--- src/rtl/corevx_cache_ptw_pkg.sv ---
// -----------------------------------------------------------------------------
// corevx_cache_ptw_pkg
// Shared definitions for the Sv32 page table walker:
//   - accesstag_t   : PTE[7:0] bit layout (V,R,W,X,U,G,A,D), also used by
//                     corevx_cache_pagefault when it checks stored tags
//   - ST_*          : walker state encoding
//   - pte_addr()    : PTE physical byte address for one walk level
// -----------------------------------------------------------------------------
package corevx_cache_ptw_pkg;

    // Accesstag bit layout, MSB first: D=7 A=6 G=5 U=4 X=3 W=2 R=1 V=0
    typedef struct packed {
        logic d;
        logic a;
        logic g;
        logic u;
        logic x;
        logic w;
        logic r;
        logic v;
    } accesstag_t;

    // Walker state encoding
    localparam logic [1:0] ST_IDLE  = 2'd0;
    localparam logic [1:0] ST_ISSUE = 2'd1;
    localparam logic [1:0] ST_WAIT  = 2'd2;
    localparam logic [1:0] ST_DONE  = 2'd3;

    // Sv32 PTEs are 4 bytes, indexed by one 10-bit VPN field inside a 4 KiB table
    function automatic logic [33:0] pte_addr(input logic [21:0] table_ppn,
                                             input logic [9:0]  vpn_field);
        return {table_ppn, vpn_field, 2'b00};
    endfunction

endpackage

--- src/rtl/corevx_ptw_pte_decode.sv ---
// -----------------------------------------------------------------------------
// corevx_ptw_pte_decode
// Combinational classification of one Sv32 PTE returned during a walk.
// Ports:
//   i_pte        in  32  PTE data from memory
//   i_level      in  1   walk level the PTE was read at (1 = root)
//   i_vpn0       in  10  VPN[0] of the address being translated
//   o_leaf       out 1   valid, well-formed leaf
//   o_pointer    out 1   pointer to the next level (only possible at level 1)
//   o_pagefault  out 1   structural fault
//   o_ppn        out 22  leaf PPN (0 unless o_leaf)
//   o_tag        out 8   leaf accesstag (0 unless o_leaf)
// Exactly one of o_leaf / o_pointer / o_pagefault is high.
// -----------------------------------------------------------------------------
module corevx_ptw_pte_decode
    import corevx_cache_ptw_pkg::*;
(
    input  logic [31:0] i_pte,
    input  logic        i_level,
    input  logic [9:0]  i_vpn0,
    output logic        o_leaf,
    output logic        o_pointer,
    output logic        o_pagefault,
    output logic [21:0] o_ppn,
    output logic [7:0]  o_tag
);

    accesstag_t w_tag;
    logic       w_invalid;
    logic       w_leaf_type;
    logic       w_misaligned;
    logic       w_unused_rsw;

    assign w_tag        = accesstag_t'(i_pte[7:0]);
    // W without R is a reserved encoding and faults like an invalid entry
    assign w_invalid    = (!w_tag.v) || ((!w_tag.r) && w_tag.w);
    assign w_leaf_type  = w_tag.r || w_tag.x;
    // A megapage must be 4 MiB aligned: its low PPN field has to be zero
    assign w_misaligned = i_level && (i_pte[19:10] != 10'd0);
    // RSW bits are software-owned and carry no meaning for the walk
    assign w_unused_rsw = ^i_pte[9:8];

    // Classify the PTE in the fault > leaf > pointer priority order
    always_comb begin
        o_leaf      = 1'b0;
        o_pointer   = 1'b0;
        o_pagefault = 1'b0;
        o_ppn       = 22'd0;
        o_tag       = 8'd0;
        if (w_invalid) begin
            o_pagefault = 1'b1;
        end else if (w_leaf_type) begin
            if (w_misaligned) begin
                o_pagefault = 1'b1;
            end else begin
                o_leaf = 1'b1;
                o_tag  = i_pte[7:0];
                if (i_level) begin
                    o_ppn = {i_pte[31:20], i_vpn0};
                end else begin
                    o_ppn = i_pte[31:10];
                end
            end
        end else if (i_level) begin
            o_pointer = 1'b1;
        end else begin
            o_pagefault = 1'b1;
        end
    end

endmodule

--- src/rtl/corevx_cache_ptw.sv ---
// -----------------------------------------------------------------------------
// corevx_cache_ptw
// Sv32 hardware page table walker. On a TLB miss it reads PTEs one level at a
// time and returns the leaf PPN plus the 8-bit accesstag. Only structural
// faults and bus errors are reported; permission checks happen later on the
// stored accesstag.
// Ports:
//   i_clk, i_rst_n                    clock, synchronous active-low reset
//   i_satp_ppn[21:0]                  root table PPN, sampled at acceptance
//   i_resolve_request                 start a walk (accepted only when idle)
//   i_resolve_virtual_address[19:0]   {vpn1, vpn0}, sampled at acceptance
//   o_resolve_busy                    walk in progress (through the done cycle)
//   o_resolve_done                    one-cycle completion pulse
//   o_resolve_pagefault               structural fault (with done)
//   o_resolve_access_fault            bus error on a PTE read (with done)
//   o_resolve_physical_address[21:0]  leaf PPN (0 on fault)
//   o_resolve_accesstag[7:0]          leaf PTE[7:0] (0 on fault)
//   o_m_req / i_m_ready               PTE read request handshake
//   o_m_address[33:0]                 PTE physical byte address
//   i_m_rvalid, i_m_rdata[31:0]       read response
//   i_m_rerror                        bus error (with i_m_rvalid)
// All outputs are registered.
// -----------------------------------------------------------------------------
module corevx_cache_ptw
    import corevx_cache_ptw_pkg::*;
(
    input  logic        i_clk,
    input  logic        i_rst_n,
    input  logic [21:0] i_satp_ppn,
    input  logic        i_resolve_request,
    input  logic [19:0] i_resolve_virtual_address,
    output logic        o_resolve_busy,
    output logic        o_resolve_done,
    output logic        o_resolve_pagefault,
    output logic        o_resolve_access_fault,
    output logic [21:0] o_resolve_physical_address,
    output logic [7:0]  o_resolve_accesstag,
    output logic        o_m_req,
    input  logic        i_m_ready,
    output logic [33:0] o_m_address,
    input  logic        i_m_rvalid,
    input  logic [31:0] i_m_rdata,
    input  logic        i_m_rerror
);

    logic [1:0]  r_state;
    logic        r_level;
    logic [9:0]  r_vpn0;
    logic        r_busy;
    logic        r_done;
    logic        r_pagefault;
    logic        r_access_fault;
    logic [21:0] r_ppn;
    logic [7:0]  r_tag;
    logic        r_m_req;
    logic [33:0] r_m_address;

    logic        w_leaf;
    logic        w_pointer;
    logic        w_pagefault;
    logic [21:0] w_ppn;
    logic [7:0]  w_tag;

    corevx_ptw_pte_decode u_pte_decode (
        .i_pte       (i_m_rdata),
        .i_level     (r_level),
        .i_vpn0      (r_vpn0),
        .o_leaf      (w_leaf),
        .o_pointer   (w_pointer),
        .o_pagefault (w_pagefault),
        .o_ppn       (w_ppn),
        .o_tag       (w_tag)
    );

    // Walk state machine, memory request and result registers
    always_ff @(posedge i_clk) begin
        if (!i_rst_n) begin
            r_state        <= ST_IDLE;
            r_level        <= 1'b0;
            r_vpn0         <= 10'd0;
            r_busy         <= 1'b0;
            r_done         <= 1'b0;
            r_pagefault    <= 1'b0;
            r_access_fault <= 1'b0;
            r_ppn          <= 22'd0;
            r_tag          <= 8'd0;
            r_m_req        <= 1'b0;
            r_m_address    <= 34'd0;
        end else begin
            case (r_state)
                ST_IDLE: begin
                    r_done <= 1'b0;
                    if (i_resolve_request) begin
                        // The level-1 address is formed here, so satp and
                        // vpn1 need no storage beyond the address register.
                        r_vpn0      <= i_resolve_virtual_address[9:0];
                        r_level     <= 1'b1;
                        r_m_address <= pte_addr(i_satp_ppn,
                                                i_resolve_virtual_address[19:10]);
                        r_m_req     <= 1'b1;
                        r_busy      <= 1'b1;
                        r_state     <= ST_ISSUE;
                    end
                end
                ST_ISSUE: begin
                    // i_m_rvalid is deliberately not looked at here: any
                    // response seen before acceptance is stale.
                    if (i_m_ready) begin
                        r_m_req <= 1'b0;
                        r_state <= ST_WAIT;
                    end
                end
                ST_WAIT: begin
                    if (i_m_rvalid) begin
                        if (i_m_rerror) begin
                            r_access_fault <= 1'b1;
                            r_pagefault    <= 1'b0;
                            r_ppn          <= 22'd0;
                            r_tag          <= 8'd0;
                            r_done         <= 1'b1;
                            r_state        <= ST_DONE;
                        end else if (w_pointer) begin
                            r_level     <= 1'b0;
                            r_m_address <= pte_addr(i_m_rdata[31:10], r_vpn0);
                            r_m_req     <= 1'b1;
                            r_state     <= ST_ISSUE;
                        end else begin
                            // Anything that is not a clean leaf completes
                            // as a pagefault; decode already zeroes ppn/tag.
                            r_access_fault <= 1'b0;
                            r_pagefault    <= w_pagefault || (!w_leaf);
                            r_ppn          <= w_ppn;
                            r_tag          <= w_tag;
                            r_done         <= 1'b1;
                            r_state        <= ST_DONE;
                        end
                    end
                end
                ST_DONE: begin
                    r_done  <= 1'b0;
                    r_busy  <= 1'b0;
                    r_state <= ST_IDLE;
                end
                default: begin
                    r_m_req <= 1'b0;
                    r_done  <= 1'b0;
                    r_busy  <= 1'b0;
                    r_state <= ST_IDLE;
                end
            endcase
        end
    end

    assign o_resolve_busy             = r_busy;
    assign o_resolve_done             = r_done;
    assign o_resolve_pagefault        = r_pagefault;
    assign o_resolve_access_fault     = r_access_fault;
    assign o_resolve_physical_address = r_ppn;
    assign o_resolve_accesstag        = r_tag;
    assign o_m_req                    = r_m_req;
    assign o_m_address                = r_m_address;

endmodule
--- config.mk ---
export PLATFORM = ihp-sg13g2
export DESIGN_NAME = corevx_cache_ptw
export DESIGN_NICKNAME = d
export VERILOG_FILES = /design/src/rtl/corevx_cache_ptw_pkg.sv /design/src/rtl/corevx_ptw_pte_decode.sv /design/src/rtl/corevx_cache_ptw.sv
export SDC_FILE = /design/constraint.sdc
export NUM_CORES = 1
export LEC_CHECK = 0
export BUFFER_PORTS_ARGS = -buffer_cell sg13g2_buf_2
export CORE_MARGIN = 20
export CORE_UTILIZATION = 23
export DETAILED_ROUTE_END_ITERATION = 10
export GPL_ROUTABILITY_DRIVEN = 0
export GPL_TIMING_DRIVEN = 0
export PLACE_DENSITY = 0.48
export SLEW_MARGIN = 20
export SYNTH_ARGS = -nofsm -noshare
export SYNTH_HDL_FRONTEND = slang
export SYNTH_HIERARCHICAL = 1
export SYNTH_SLANG_ARGS = --single-unit
export TNS_END_PERCENT = 10
--- constraint.sdc ---
create_clock -name i_clk -period 1.57 [get_ports i_clk]
set_input_delay 0.157 -clock i_clk [delete_from_list [all_inputs] [get_ports i_clk]]
set_output_delay 0.157 -clock i_clk [all_outputs]
set_load 0.03 [all_outputs]
==> results of run 1 <==
-- state kept, by name (all words and copies together), names as in the netlist --
register                    flops
o_resolve_access_fault          1
o_resolve_pagefault             1
o_resolve_physical_address     22
r_vpn0                         10
r_state                         2
o_m_req                         1
o_resolve_accesstag             8
o_m_address                    32
r_level                         1
o_resolve_busy                  1
o_resolve_done                  1
-- through the flow --
step                      power (W)  utilization
after floorplan            0.003373            -
after global placement     0.003644       0.2886
after detailed placement   0.003685       0.2978
after CTS                  0.005994       0.3272
after global routing       0.006150       0.3278
final                      0.005928       0.3278
-- critical path: stages, from the launching register on --
cell,delay (ns)
sg13g2_dfrbpq_2,0.21
sg13g2_buf_16,0.08
sg13g2_and4_1,0.15
sg13g2_nand3b_1,0.16
sg13g2_o21ai_1,0.12
sg13g2_buf_2,0.12
sg13g2_nand2_2,0.13
sg13g2_buf_2,0.13
sg13g2_buf_8,0.09
sg13g2_a221oi_1,0.13
-- report_power, final --
part,switching (W),total (W),internal (W)
Combinational,0.000430,0.000767,0.000337
Sequential,0.0000445,0.00294,0.00290
Clock,0.000691,0.00222,0.00153
Total,0.00117,0.00593,0.00476
-- layout by cell type, fill, tap and decap left out, types with 3 or more instances in the layout --
master,instances
sg13g2_a21o_1,3
sg13g2_a21oi_1,61
sg13g2_a221oi_1,33
sg13g2_and2_1,10
sg13g2_and3_1,17
sg13g2_buf_1,73
sg13g2_buf_16,18
sg13g2_buf_2,167
sg13g2_buf_8,7
sg13g2_dfrbpq_1,79
sg13g2_dlygate4sd3_1,3
sg13g2_inv_1,39
sg13g2_mux2_1,32
sg13g2_nand2_1,28
sg13g2_nand2b_1,38
sg13g2_nand3_1,4
sg13g2_nand3b_1,31
sg13g2_nand4_1,10
sg13g2_nor2_1,39
sg13g2_nor2b_1,3
sg13g2_o21ai_1,14
sg13g2_tiehi,80
-- worst max-delay path by stage --
stage                 start  cells past startpoint  slack [ns]               to
finish              r_level                      9        0.11  o_m_address[25]
global route        r_level                      9      -0.005  o_m_address[22]
CTS                 r_level                     11       -0.02  o_m_address[16]
detailed placement  r_level                     11       -0.47  o_m_address[16]
global placement    r_level                      9       -0.25  o_m_address[16]
floorplan           r_level                      9        0.18  o_m_address[24]
-- routing by layer --
| metal | up-vias | track usage |
|---|---|---|
| Metal3 | 59 | 0.1164 |
| Metal4 | 2 | 0.001866 |
| Metal2 | 1958 | 0.1461 |
| Metal1 | 2317 | - |
| Metal5 | - | 0 |
-- logic make-up after synthesis --
kind of cell | share of synthesized area
buffers and inverters | 0.07795
and+or+nand+nor | 0.2196
AOI/OAI and AO/OA | 0.1483
other | 0.001782
muxes | 0.07127
DFF | 0.4811
-- cell type report --
type	instances	area [µm²]	share of cell area
Clock buffer	17	749.3	0.06575
Buffer	48	420.9	0.03694
Timing Repair Buffer	204	1920	0.1684
Tie cell	82	595.1	0.05222
Inverter	39	212.3	0.01863
Multi-Input combinational cell	330	3578	0.3140
Sequential cell	80	3921	0.3441
-- what timing repair did --
action | in CTS | in global routing
pin swaps | 14 | 5
endpoints found under the hold margin | 0 | 3
setup endpoints to repair | 60 | 55
setup buffers | 8 | 5
hold buffers | 0 | 3
gates resized for setup | 29 | 3
==> reports/qor_table.md, run 1 <==
| Step | Parameter | Reported |
|:---|:---|:---|
| status | Status | finished, violations left |
| status | Violated checks | fanout limit |
| global routing | Number of antenna violations at the first check in global routing | 0 |
| sta | Headroom to the max-slew limit | 0.8735 |
| finish | Final Instance Count excl. Fillers | 800 |
| power | Worst vdd ir | 0.004727 V |
| routing | Wire length on Metal4 | 504 µm |
| die | Initial Util | 0.2344 |
| worst setup path | Data required time at the worst endpoint | 1.73 ns |
| worst setup path | Worst EP arrival | 1.62 ns |
| worst setup path | Reg2Reg Launch Point | r_level |
| routing | Vias post-DR | 4336 |
| die | Core Footprint | 34760 µm² |
| worst setup path | Crit-path max FO | 8 |
| global routing | Global route overflow | 0 |
| place | Dpl ws | -0.4744 ns |
| sta | Setup Viol. Count Final | 0 |
| sta | Transition time at the pin with the least slew margin | 0.3172 ns |
| global routing | Overall fraction of global-route tracks in use | 0.06535 |
| job | Max-cap check violation count | 0 |
| routing | Antenna Violating Nets Remaining | 0 |
| sta | Final Critical Period | 1.463 ns |
| finish | Count of filler cells inserted in the layout | 2367 |
| worst setup path | Nature of the critical path startpoint | register |
| die | Die Y | 228.2 µm |
| synth | Synth top cells by count | sg13g2_dfrbpq_1, sg13g2_a21oi_1, sg13g2_inv_1, sg13g2_nor2_1, sg13g2_nand2b_1 |
| global routing | Vias in the first global route | 4810 |
| synth | Most frequently used cell type in the post-synthesis netlist | sg13g2_dfrbpq_1 |
| global routing | First-pass GRT wire length | 36320 µm |
| clocking | H-tree depth | 4 |
| sta | Period utilization | 0.9317 |
| worst setup path | Reg-to-Reg End | o_m_address[25] |
| worst hold path | Hold_sp | i_resolve_virtual_address[4] |
| die | Chip width | 228.2 µm |
| clocking | TritonCTS buffer count | 17 |
| finish | Relative area change from synthesis to final layout | 39.89% |
| synth | Number of flip-flops and latches in the synthesized netlist | 80 |
| synth | Commonest register cell after synthesis | sg13g2_dfrbpq_1 |
| worst setup path | Type of the setup path with the least slack | register to register |
| synth | Unique cell type count in the Yosys netlist | 28 |
| routing | Total Metal3 wirelength after detailed routing | 12370 µm |
| sta | Timing-limited maximum frequency | 0.6836 GHz |
| die | Total Die Area | 52080 µm² |
| worst setup path | Kind of capture point of the worst setup path | register |
| worst hold path | Worst min-delay path category | input port to register |
| finish | Fraction of layout cells with a size suffix above 1 | 0.2450 |
| sta | TNS Setup | 0 ns |
| worst hold path | Hold Path End | r_vpn0[4] |
| sta | Pins over their fanout limit | 1 |
| synth | Average footprint of a synthesized cell | 16.26 µm² |
| sta | Post-route worst hold slack | 0.02956 ns |
| clocking | Root Driver | sg13g2_buf_8 |
| routing | Final wirelength | 25160 µm |
| worst hold path | Cell depth of the worst hold path | 3 |
| synth | Share of the synthesized area in the top cell type | 0.4811 |
| synth | Netlist area before placement | 8147 µm² |
| worst setup path | Register-to-register setup slack | 0.11 ns |
| sta | RSZ-0062 raised after global routing | yes |
| global routing | Maximum number of pins on one net before global-route repair | 17 |
| synth | Yosys top cell by area | sg13g2_dfrbpq_1 |
| synth | Sequential element share of the synthesized area | 0.4811 |
| power | Total power density per cell area | 520.2 nW/µm² |
| die | Number of top-level design ports | 149 |
| clocking | Clock buffer depth | 2 |
| clocking | Sinks on Clock Net | 80 |
| routing | Wire per inst | 31.45 µm |
| die | Cell Rows | 49 |
| sta | Final max-slew violation count | 0 |
| clocking | Worst skew pair latency | 0.31 ns |
| sta | Final number of hold-violating endpoints | 0 |
| synth | Warnings, synthesis | 4 |
| finish | Layout Nets | 882 |
| place | # port buffers | 144 |
| clocking | TritonCTS clock tree | built |
| worst setup path | R2r worst-path depth | 9 |
| routing | Post-DR vias/cell | 5.420 |
| die | Well-tap cell count | 0 |
| clocking | Clock transition at the registers of the reported paths | 0.03 ns |
| routing | Number of iterations in the first detailed-routing pass | 4 |
| power | Leakage power total | 1506 nW |
| routing | Remaining DRCs | 0 |
| finish | Antenna diode count | 0 |
| synth | Top cells by area in the synthesized netlist | sg13g2_dfrbpq_1, sg13g2_mux2_1, sg13g2_a21oi_1 |
| routing | Max Used Layer | Metal5 |
| place | Final HPWL DP | 20960 µm |
| sta | Clk_skew | 0.009417 ns |
| finish | Design Area, Final | 11400 µm² |
| place | Area after DPL | 10350 µm² |
| routing | First-iteration detailed-routing DRC count | 163 |
| synth | Post-synthesis instance total | 501 |
| place | Post-placement cell count | 769 |
| sta | Worst Slack Setup Final | 0.1072 ns |
| routing | Wire length on Metal2 | 12270 µm |
No activity file was read; power rests on OpenSTA's default activity.
==> run 2: changes to the inputs <==
Settings changed: SKIP_LAST_GASP set to 1.
Clock period 1.57 ns to 1.7 ns, I/O delays scaled along.
==> run 2 against run 1 <==
  * Total power is 7.8% lower
  * The run still ends with fanout limit unresolved
  * Critical endpoint is now o_m_address[28]
  * Setup slack worse by 0.060 ns
  * Hold slack improved by 0.0083 ns
  * Final area down 0.84%
  * Largest cell class unchanged
==> reports/qor_table.md, run 2 (synthesized netlist as in run 1, its figures left out) <==
| Step | Parameter | Reported |
|:---|:---|:---|
| status | Status | finished, violations left |
| status | Violated checks | fanout limit |
| routing | Vias post-DR | 4316 |
| routing | First-iteration detailed-routing DRC count | 155 |
| finish | Antenna diode count | 0 |
| finish | Multi-input gate area | 3578 µm² |
| sta | Period utilization | 0.9724 |
| finish | Relative area change from synthesis to final layout | 38.71% |
| die | Well-tap cell count | 0 |
| global routing | Number of antenna violations at the first check in global routing | 0 |
| worst setup path | Type of the setup path with the least slack | register to register |
| finish | FF+latch area | 3921 µm² |
| finish | Count of filler cells inserted in the layout | 2380 |
| die | Die Y | 228.2 µm |
| worst hold path | Worst min-delay path category | input port to register |
| sta | Headroom to the max-slew limit | 0.8749 |
| worst setup path | Kind of capture point of the worst setup path | register |
| sta | Final number of hold-violating endpoints | 0 |
| clocking | Clock buffer depth | 2 |
| global routing | Vias in the first global route | 4803 |
| die | Chip width | 228.2 µm |
| sta | Post-route worst hold slack | 0.03788 ns |
| clocking | Clock transition at the registers of the reported paths | 0.03 ns |
| sta | Transition time at the pin with the least slew margin | 0.3136 ns |
| die | Number of top-level design ports | 149 |
| power | Leakage power total | 1508 nW |
| routing | Remaining DRCs | 0 |
| sta | Setup Viol. Count Final | 0 |
| die | Cell Rows | 49 |
| die | Initial Util | 0.2344 |
| sta | Final Critical Period | 1.653 ns |
| finish | Most frequent standard cell in the layout excluding fill and tap cells | sg13g2_buf_2 |
| finish | Fraction of layout cells with a size suffix above 1 | 0.2491 |
| clocking | TritonCTS buffer count | 17 |
| sta | Final max-slew violation count | 0 |
| sta | TNS Setup | 0 ns |
| global routing | Global route overflow | 0 |
| die | Total Die Area | 52080 µm² |
| clocking | H-tree depth | 4 |
| finish | Max FFs per register | 32 |
| finish | Layout Nets | 877 |
| place | # port buffers | 144 |
| global routing | First-pass GRT wire length | 36260 µm |
| clocking | TritonCTS clock tree | built |
| worst setup path | Data required time at the worst endpoint | 1.86 ns |
| power | Worst vdd ir | 0.004385 V |
| sta | Clk_skew | 0.009447 ns |
| global routing | Overall fraction of global-route tracks in use | 0.06526 |
| job | Max-cap check violation count | 0 |
| clocking | Sinks on Clock Net | 80 |
| clocking | Worst skew pair latency | 0.31 ns |
| die | Core Footprint | 34760 µm² |
| routing | Final wirelength | 25130 µm |
| sta | RSZ-0062 raised after global routing | yes |
| sta | Timing-limited maximum frequency | 0.6049 GHz |
| clocking | Root Driver | sg13g2_buf_8 |
| finish | Top library cells by usage in the layout, fill and taps aside | sg13g2_buf_2, sg13g2_tiehi, sg13g2_dfrbpq_1 |
| place | Final HPWL DP | 20960 µm |
| sta | Pins over their fanout limit | 1 |
| routing | Number of iterations in the first detailed-routing pass | 4 |
| finish | Design Area, Final | 11300 µm² |
| routing | Wire per inst | 31.61 µm |
| place | Dpl ws | -0.3444 ns |
| place | Area after DPL | 10350 µm² |
| clocking | Cts-stage hold buffer count | 0 |
| sta | Worst Slack Setup Final | 0.04694 ns |
| global routing | Maximum number of pins on one net before global-route repair | 17 |
| worst setup path | Nature of the critical path startpoint | register |
| power | Total power density per cell area | 483.6 nW/µm² |
| routing | Antenna Violating Nets Remaining | 0 |
| worst setup path | Crit-path max FO | 8 |
| worst setup path | Worst EP arrival | 1.81 ns |
| routing | Post-DR vias/cell | 5.429 |
-- run 2: power by group --
| part | internal, W | total (W) | switching (W) |
|---|---|---|---|
| sequential | 0.00268 | 0.00272 | 0.0000397 |
| combinational | 0.000300 | 0.000695 | 0.000394 |
| clock | 0.00141 | 0.00205 | 0.000643 |
-- run 2: final timing paths --
check,slack (ns),start,to,cells past startpoint
max,0.05,r_level,o_m_address[28],12
min,0.04,i_resolve_virtual_address[5],r_vpn0[5],3
max reg2reg,0.05,r_level,o_m_address[28],12
min reg2reg,0.30,o_resolve_physical_address[9],o_resolve_physical_address[9],2
-- run 2: worst max-delay path, stage by stage, from the launching register on --
cell             delay (ns)
sg13g2_dfrbpq_2        0.20
sg13g2_buf_8           0.08
sg13g2_buf_4           0.10
sg13g2_buf_8           0.08
sg13g2_and4_1          0.15
sg13g2_nand3b_1        0.15
sg13g2_o21ai_1         0.12
sg13g2_buf_2           0.12
sg13g2_nand2_2         0.07
sg13g2_buf_1           0.11
sg13g2_buf_8           0.09
sg13g2_buf_4           0.09
sg13g2_a221oi_1        0.14
-- run 2: what timing repair did --
action / CTS / global route
setup buffers: 5 / 4
resized for setup: 14 / 9
endpoints found under the setup margin: 56 / 51
pin swaps: 4 / 3
-- run 2: cell type report --
cell class              instances  share of cell area
clock buffers                  17             0.06631
flip-flops and latches         80              0.3470
repair buffers                197              0.1557
tie cells                      82             0.05267
multi-input cells             330              0.3166
inverters                      39             0.01879
plain buffers                  50             0.04287
-- run 2: stage by stage --
stage          std cells  utilization  power, W
6_report             795       0.3251  0.005465
5_1_grt              795       0.3251  0.005666
4_1_cts              791       0.3223  0.005496
3_5_place_dp         769       0.2978  0.003403
3_3_place_gp         725       0.2886  0.003366
2_1_floorplan        581            -  0.003115
-- run 2: metal layers --
metal   vias up  wire length (µm)  GRT usage
Metal1     2308                 -          -
Metal5        -                 1          0
Metal4        2               474   0.001866
Metal2     1952             12300     0.1460
Metal3       54             12350     0.1162
==> run 3: changes to the inputs <==
Settings changed: CORE_ASPECT_RATIO set to 0.8.
==> run 3 against run 2 <==
  * The run still ends with fanout limit unresolved
  * Sequential share of layout area down 0.25 points
  * Non-clock buffer count unchanged
  * Wire length grew 2.5%
  * Via count down 0.14%
  * Clock skew rose by 0.0050 ns
  * Cell count unchanged
  * Clock-buffer cell count unchanged
  * Register-to-register slack better by 0.08 ns
  * Hold slack improved by 0.00093 ns
  * Critical endpoint is now o_m_address[31]
  * Highest routed layer is now Metal4
==> reports/qor_table.md, run 3 (synthesized netlist as in run 1, its figures left out) <==
| Step | Parameter | Reported |
|:---|:---|:---|
| status | Status | finished, violations left |
| status | Violated checks | fanout limit |
| sta | Headroom to the max-slew limit | 0.8720 |
| worst setup path | CP bufs+invs | 6 |
| worst setup path | Cell at the slowest stage of the critical path | sg13g2_dfrbpq_2 |
| power | Internal portion of total power | 0.004404 W |
| finish | Top library cells by usage in the layout, fill and taps aside | sg13g2_buf_2, sg13g2_tiehi, sg13g2_dfrbpq_1 |
| worst setup path | Data required time at the worst endpoint | 1.87 ns |
| power | Fraction of power spent switching nets | 0.1987 |
| global routing | Vias in the first global route | 4763 |
| routing | Final wirelength | 25750 µm |
| finish | FF+latch area | 3921 µm² |
| finish | Max FFs per register | 32 |
| finish | Multi-input gate area | 3578 µm² |
| sta | Final Critical Period | 1.569 ns |
| worst hold path | Cell depth of the worst hold path | 3 |
| job | Max-cap check violation count | 0 |
| clocking | Clock transition at the registers of the reported paths | 0.03 ns |
| clocking | Root Driver | sg13g2_buf_8 |
| worst setup path | Nature of the critical path startpoint | register |
| place | # port buffers | 144 |
| global routing | Maximum number of pins on one net before global-route repair | 17 |
| clocking | Sinks on Clock Net | 80 |
| clocking | TritonCTS clock tree | built |
| die | Initial Util | 0.2384 |
| global routing | Number of antenna violations at the first check in global routing | 0 |
| worst setup path | Logic depth of the worst setup path including buffers | 11 |
| worst hold path | Worst min-delay path category | input port to register |
| die | Cell Rows | 43 |
| worst setup path | Family with the most delay on the worst path | buffers and inverters |
| sta | Setup Viol. Count Final | 0 |
| sta | Final number of hold-violating endpoints | 0 |
| sta | TNS Setup | 0 ns |
| die | Core Footprint | 34170 µm² |
| place | Dpl ws | -0.2944 ns |
| power | Share of total power in sequential cells | 0.494 |
| routing | First-iteration detailed-routing DRC count | 91 |
| power | Switching power of the nets | 0.001092 W |
| clocking | TritonCTS buffer count | 17 |
| finish | Final core occ | 0.3331 |
| finish | Relative area change from synthesis to final layout | 39.71% |
| global routing | Global route overflow | 0 |
| clocking | H-tree depth | 4 |
| power | Leakage power total | 1473 nW |
| worst setup path | R2r worst-path depth | 11 |
| worst setup path | Reg-to-Reg End | o_m_address[31] |
| finish | Count of filler cells inserted in the layout | 2325 |
| place | Final HPWL DP | 21570 µm |
| worst setup path | Register-to-register setup slack | 0.13 ns |
| worst setup path | Reg2Reg Launch Point | r_level |
| sta | Period utilization | 0.9230 |
| worst setup path | CP endpoint | o_m_address[31] |
| worst setup path | List of cells traversed by the critical path | buf_8 > buf_16 > buf_8 > and4_1 > nand3b_1 > o21ai_1 > buf_2 > nand2_2 > buf_8 > buf_4 > a221oi_1 |
| sta | Pins over their fanout limit | 1 |
| sta | Worst Slack Setup Final | 0.1310 ns |
| power | Total power density per cell area | 483.0 nW/µm² |
| worst setup path | Delay of the slowest critical-path stage | 0.19 ns |
| routing | Wire per inst | 32.38 µm |
| power | Portion of total power attributed to the clock network | 0.375 |
| sta | Transition time at the pin with the least slew margin | 0.3210 ns |
| die | Number of top-level design ports | 149 |
| routing | Vias post-DR | 4310 |
| finish | Most frequent standard cell in the layout excluding fill and tap cells | sg13g2_buf_2 |
| finish | Fraction of layout cells with a size suffix above 1 | 0.2453 |
| worst setup path | Crit-path max FO | 8 |
| sta | RSZ-0062 raised after global routing | yes |
| die | Die Y | 208.3 µm |
| global routing | Overall fraction of global-route tracks in use | 0.06596 |
| die | Chip width | 250.4 µm |
| sta | Final max-slew violation count | 0 |
| worst setup path | Type of the setup path with the least slack | register to register |
| worst setup path | Worst EP arrival | 1.74 ns |
| worst setup path | CP dominant cell by count | sg13g2_buf_8 |
| finish | Antenna diode count | 0 |
| routing | Remaining DRCs | 0 |
| clocking | Worst skew pair latency | 0.31 ns |
| global routing | First-pass GRT wire length | 36450 µm |
| die | Well-tap cell count | 0 |
| sta | Timing-limited maximum frequency | 0.6373 GHz |
| routing | Post-DR vias/cell | 5.421 |
| routing | Antenna Violating Nets Remaining | 0 |
| routing | Number of iterations in the first detailed-routing pass | 4 |
| worst hold path | Hold_sp | i_resolve_virtual_address[3] |
| sta | Clk_skew | 0.01441 ns |
| finish | Layout Nets | 877 |
| power | Comb power frac | 0.131 |
| power | Worst vdd ir | 0.004754 V |
| worst setup path | Source of the critical timing path | r_level |
| die | Total Die Area | 52170 µm² |
| clocking | Clock buffer depth | 2 |
| worst setup path | Kind of capture point of the worst setup path | register |
## run 3: how the worst min path moves through the flow
| stage | end | slack, ns |
|---|---|---|
| final | r_vpn0[3] | 0.04 |
| after global routing | r_vpn0[7] | 0.01 |
| after CTS | r_vpn0[3] | 0.02 |
| after detailed placement | o_resolve_physical_address[11] | 0.29 |
| after global placement | o_resolve_physical_address[8] | 0.29 |
| after floorplan | r_vpn0[0] | 0.28 |
## run 3: metrics by stage
stage,std cells,instance area (µm²),hold slack (ns),power (W)
after floorplan,581,8727,0.2758,0.003115
after global placement,725,10030,0.2926,0.003373
after detailed placement,769,10350,0.2936,0.003411
after CTS,790,11180,0.02455,0.005501
after global routing,795,11380,0.01382,0.005709
final,795,11380,0.03881,0.005498
## run 3: layer usage
layer / wire length (µm) / track usage
Metal4: 54 / 0
Metal2: 12460 / 0.1405
Metal3: 13230 / 0.1244
Metal5: 0 / 0
## run 3: layout make-up
class | count | area share
Buffer | 50 | 0.04240
Clock buffer | 17 | 0.06584
Inverter | 39 | 0.01865
Multi-Input combinational cell | 330 | 0.3144
Sequential cell | 80 | 0.3445
Tie cell | 82 | 0.05229
Timing Repair Buffer | 197 | 0.1620
## run 3: power by group through the flow
| stage | Combinational, W | Sequential, W | Clock [W] |
|---|---|---|---|
| after floorplan | 0.000314 | 0.00280 | 0 |
| after global routing | 0.000794 | 0.00272 | 0.00219 |
| after global placement | 0.000637 | 0.00274 | 0 |
| after detailed placement | 0.000672 | 0.00274 | 0 |
| final | 0.000721 | 0.00272 | 0.00206 |
| after CTS | 0.000686 | 0.00272 | 0.00210 |
## run 3: timing repair
| item | in CTS | in global routing |
|---|---|---|
| hold buffers | 0 | 0 |
| setup buffers | 4 | 5 |
| resized for setup | 12 | 17 |
| endpoints found under the setup margin | 56 | 61 |
| pin swaps | 3 | 8 |
## run 3: worst min-delay path, stage by stage
cell and delay (ns):
sg13g2_buf_2 0.06, sg13g2_nand2_1 0.03, sg13g2_a21oi_1 0.05
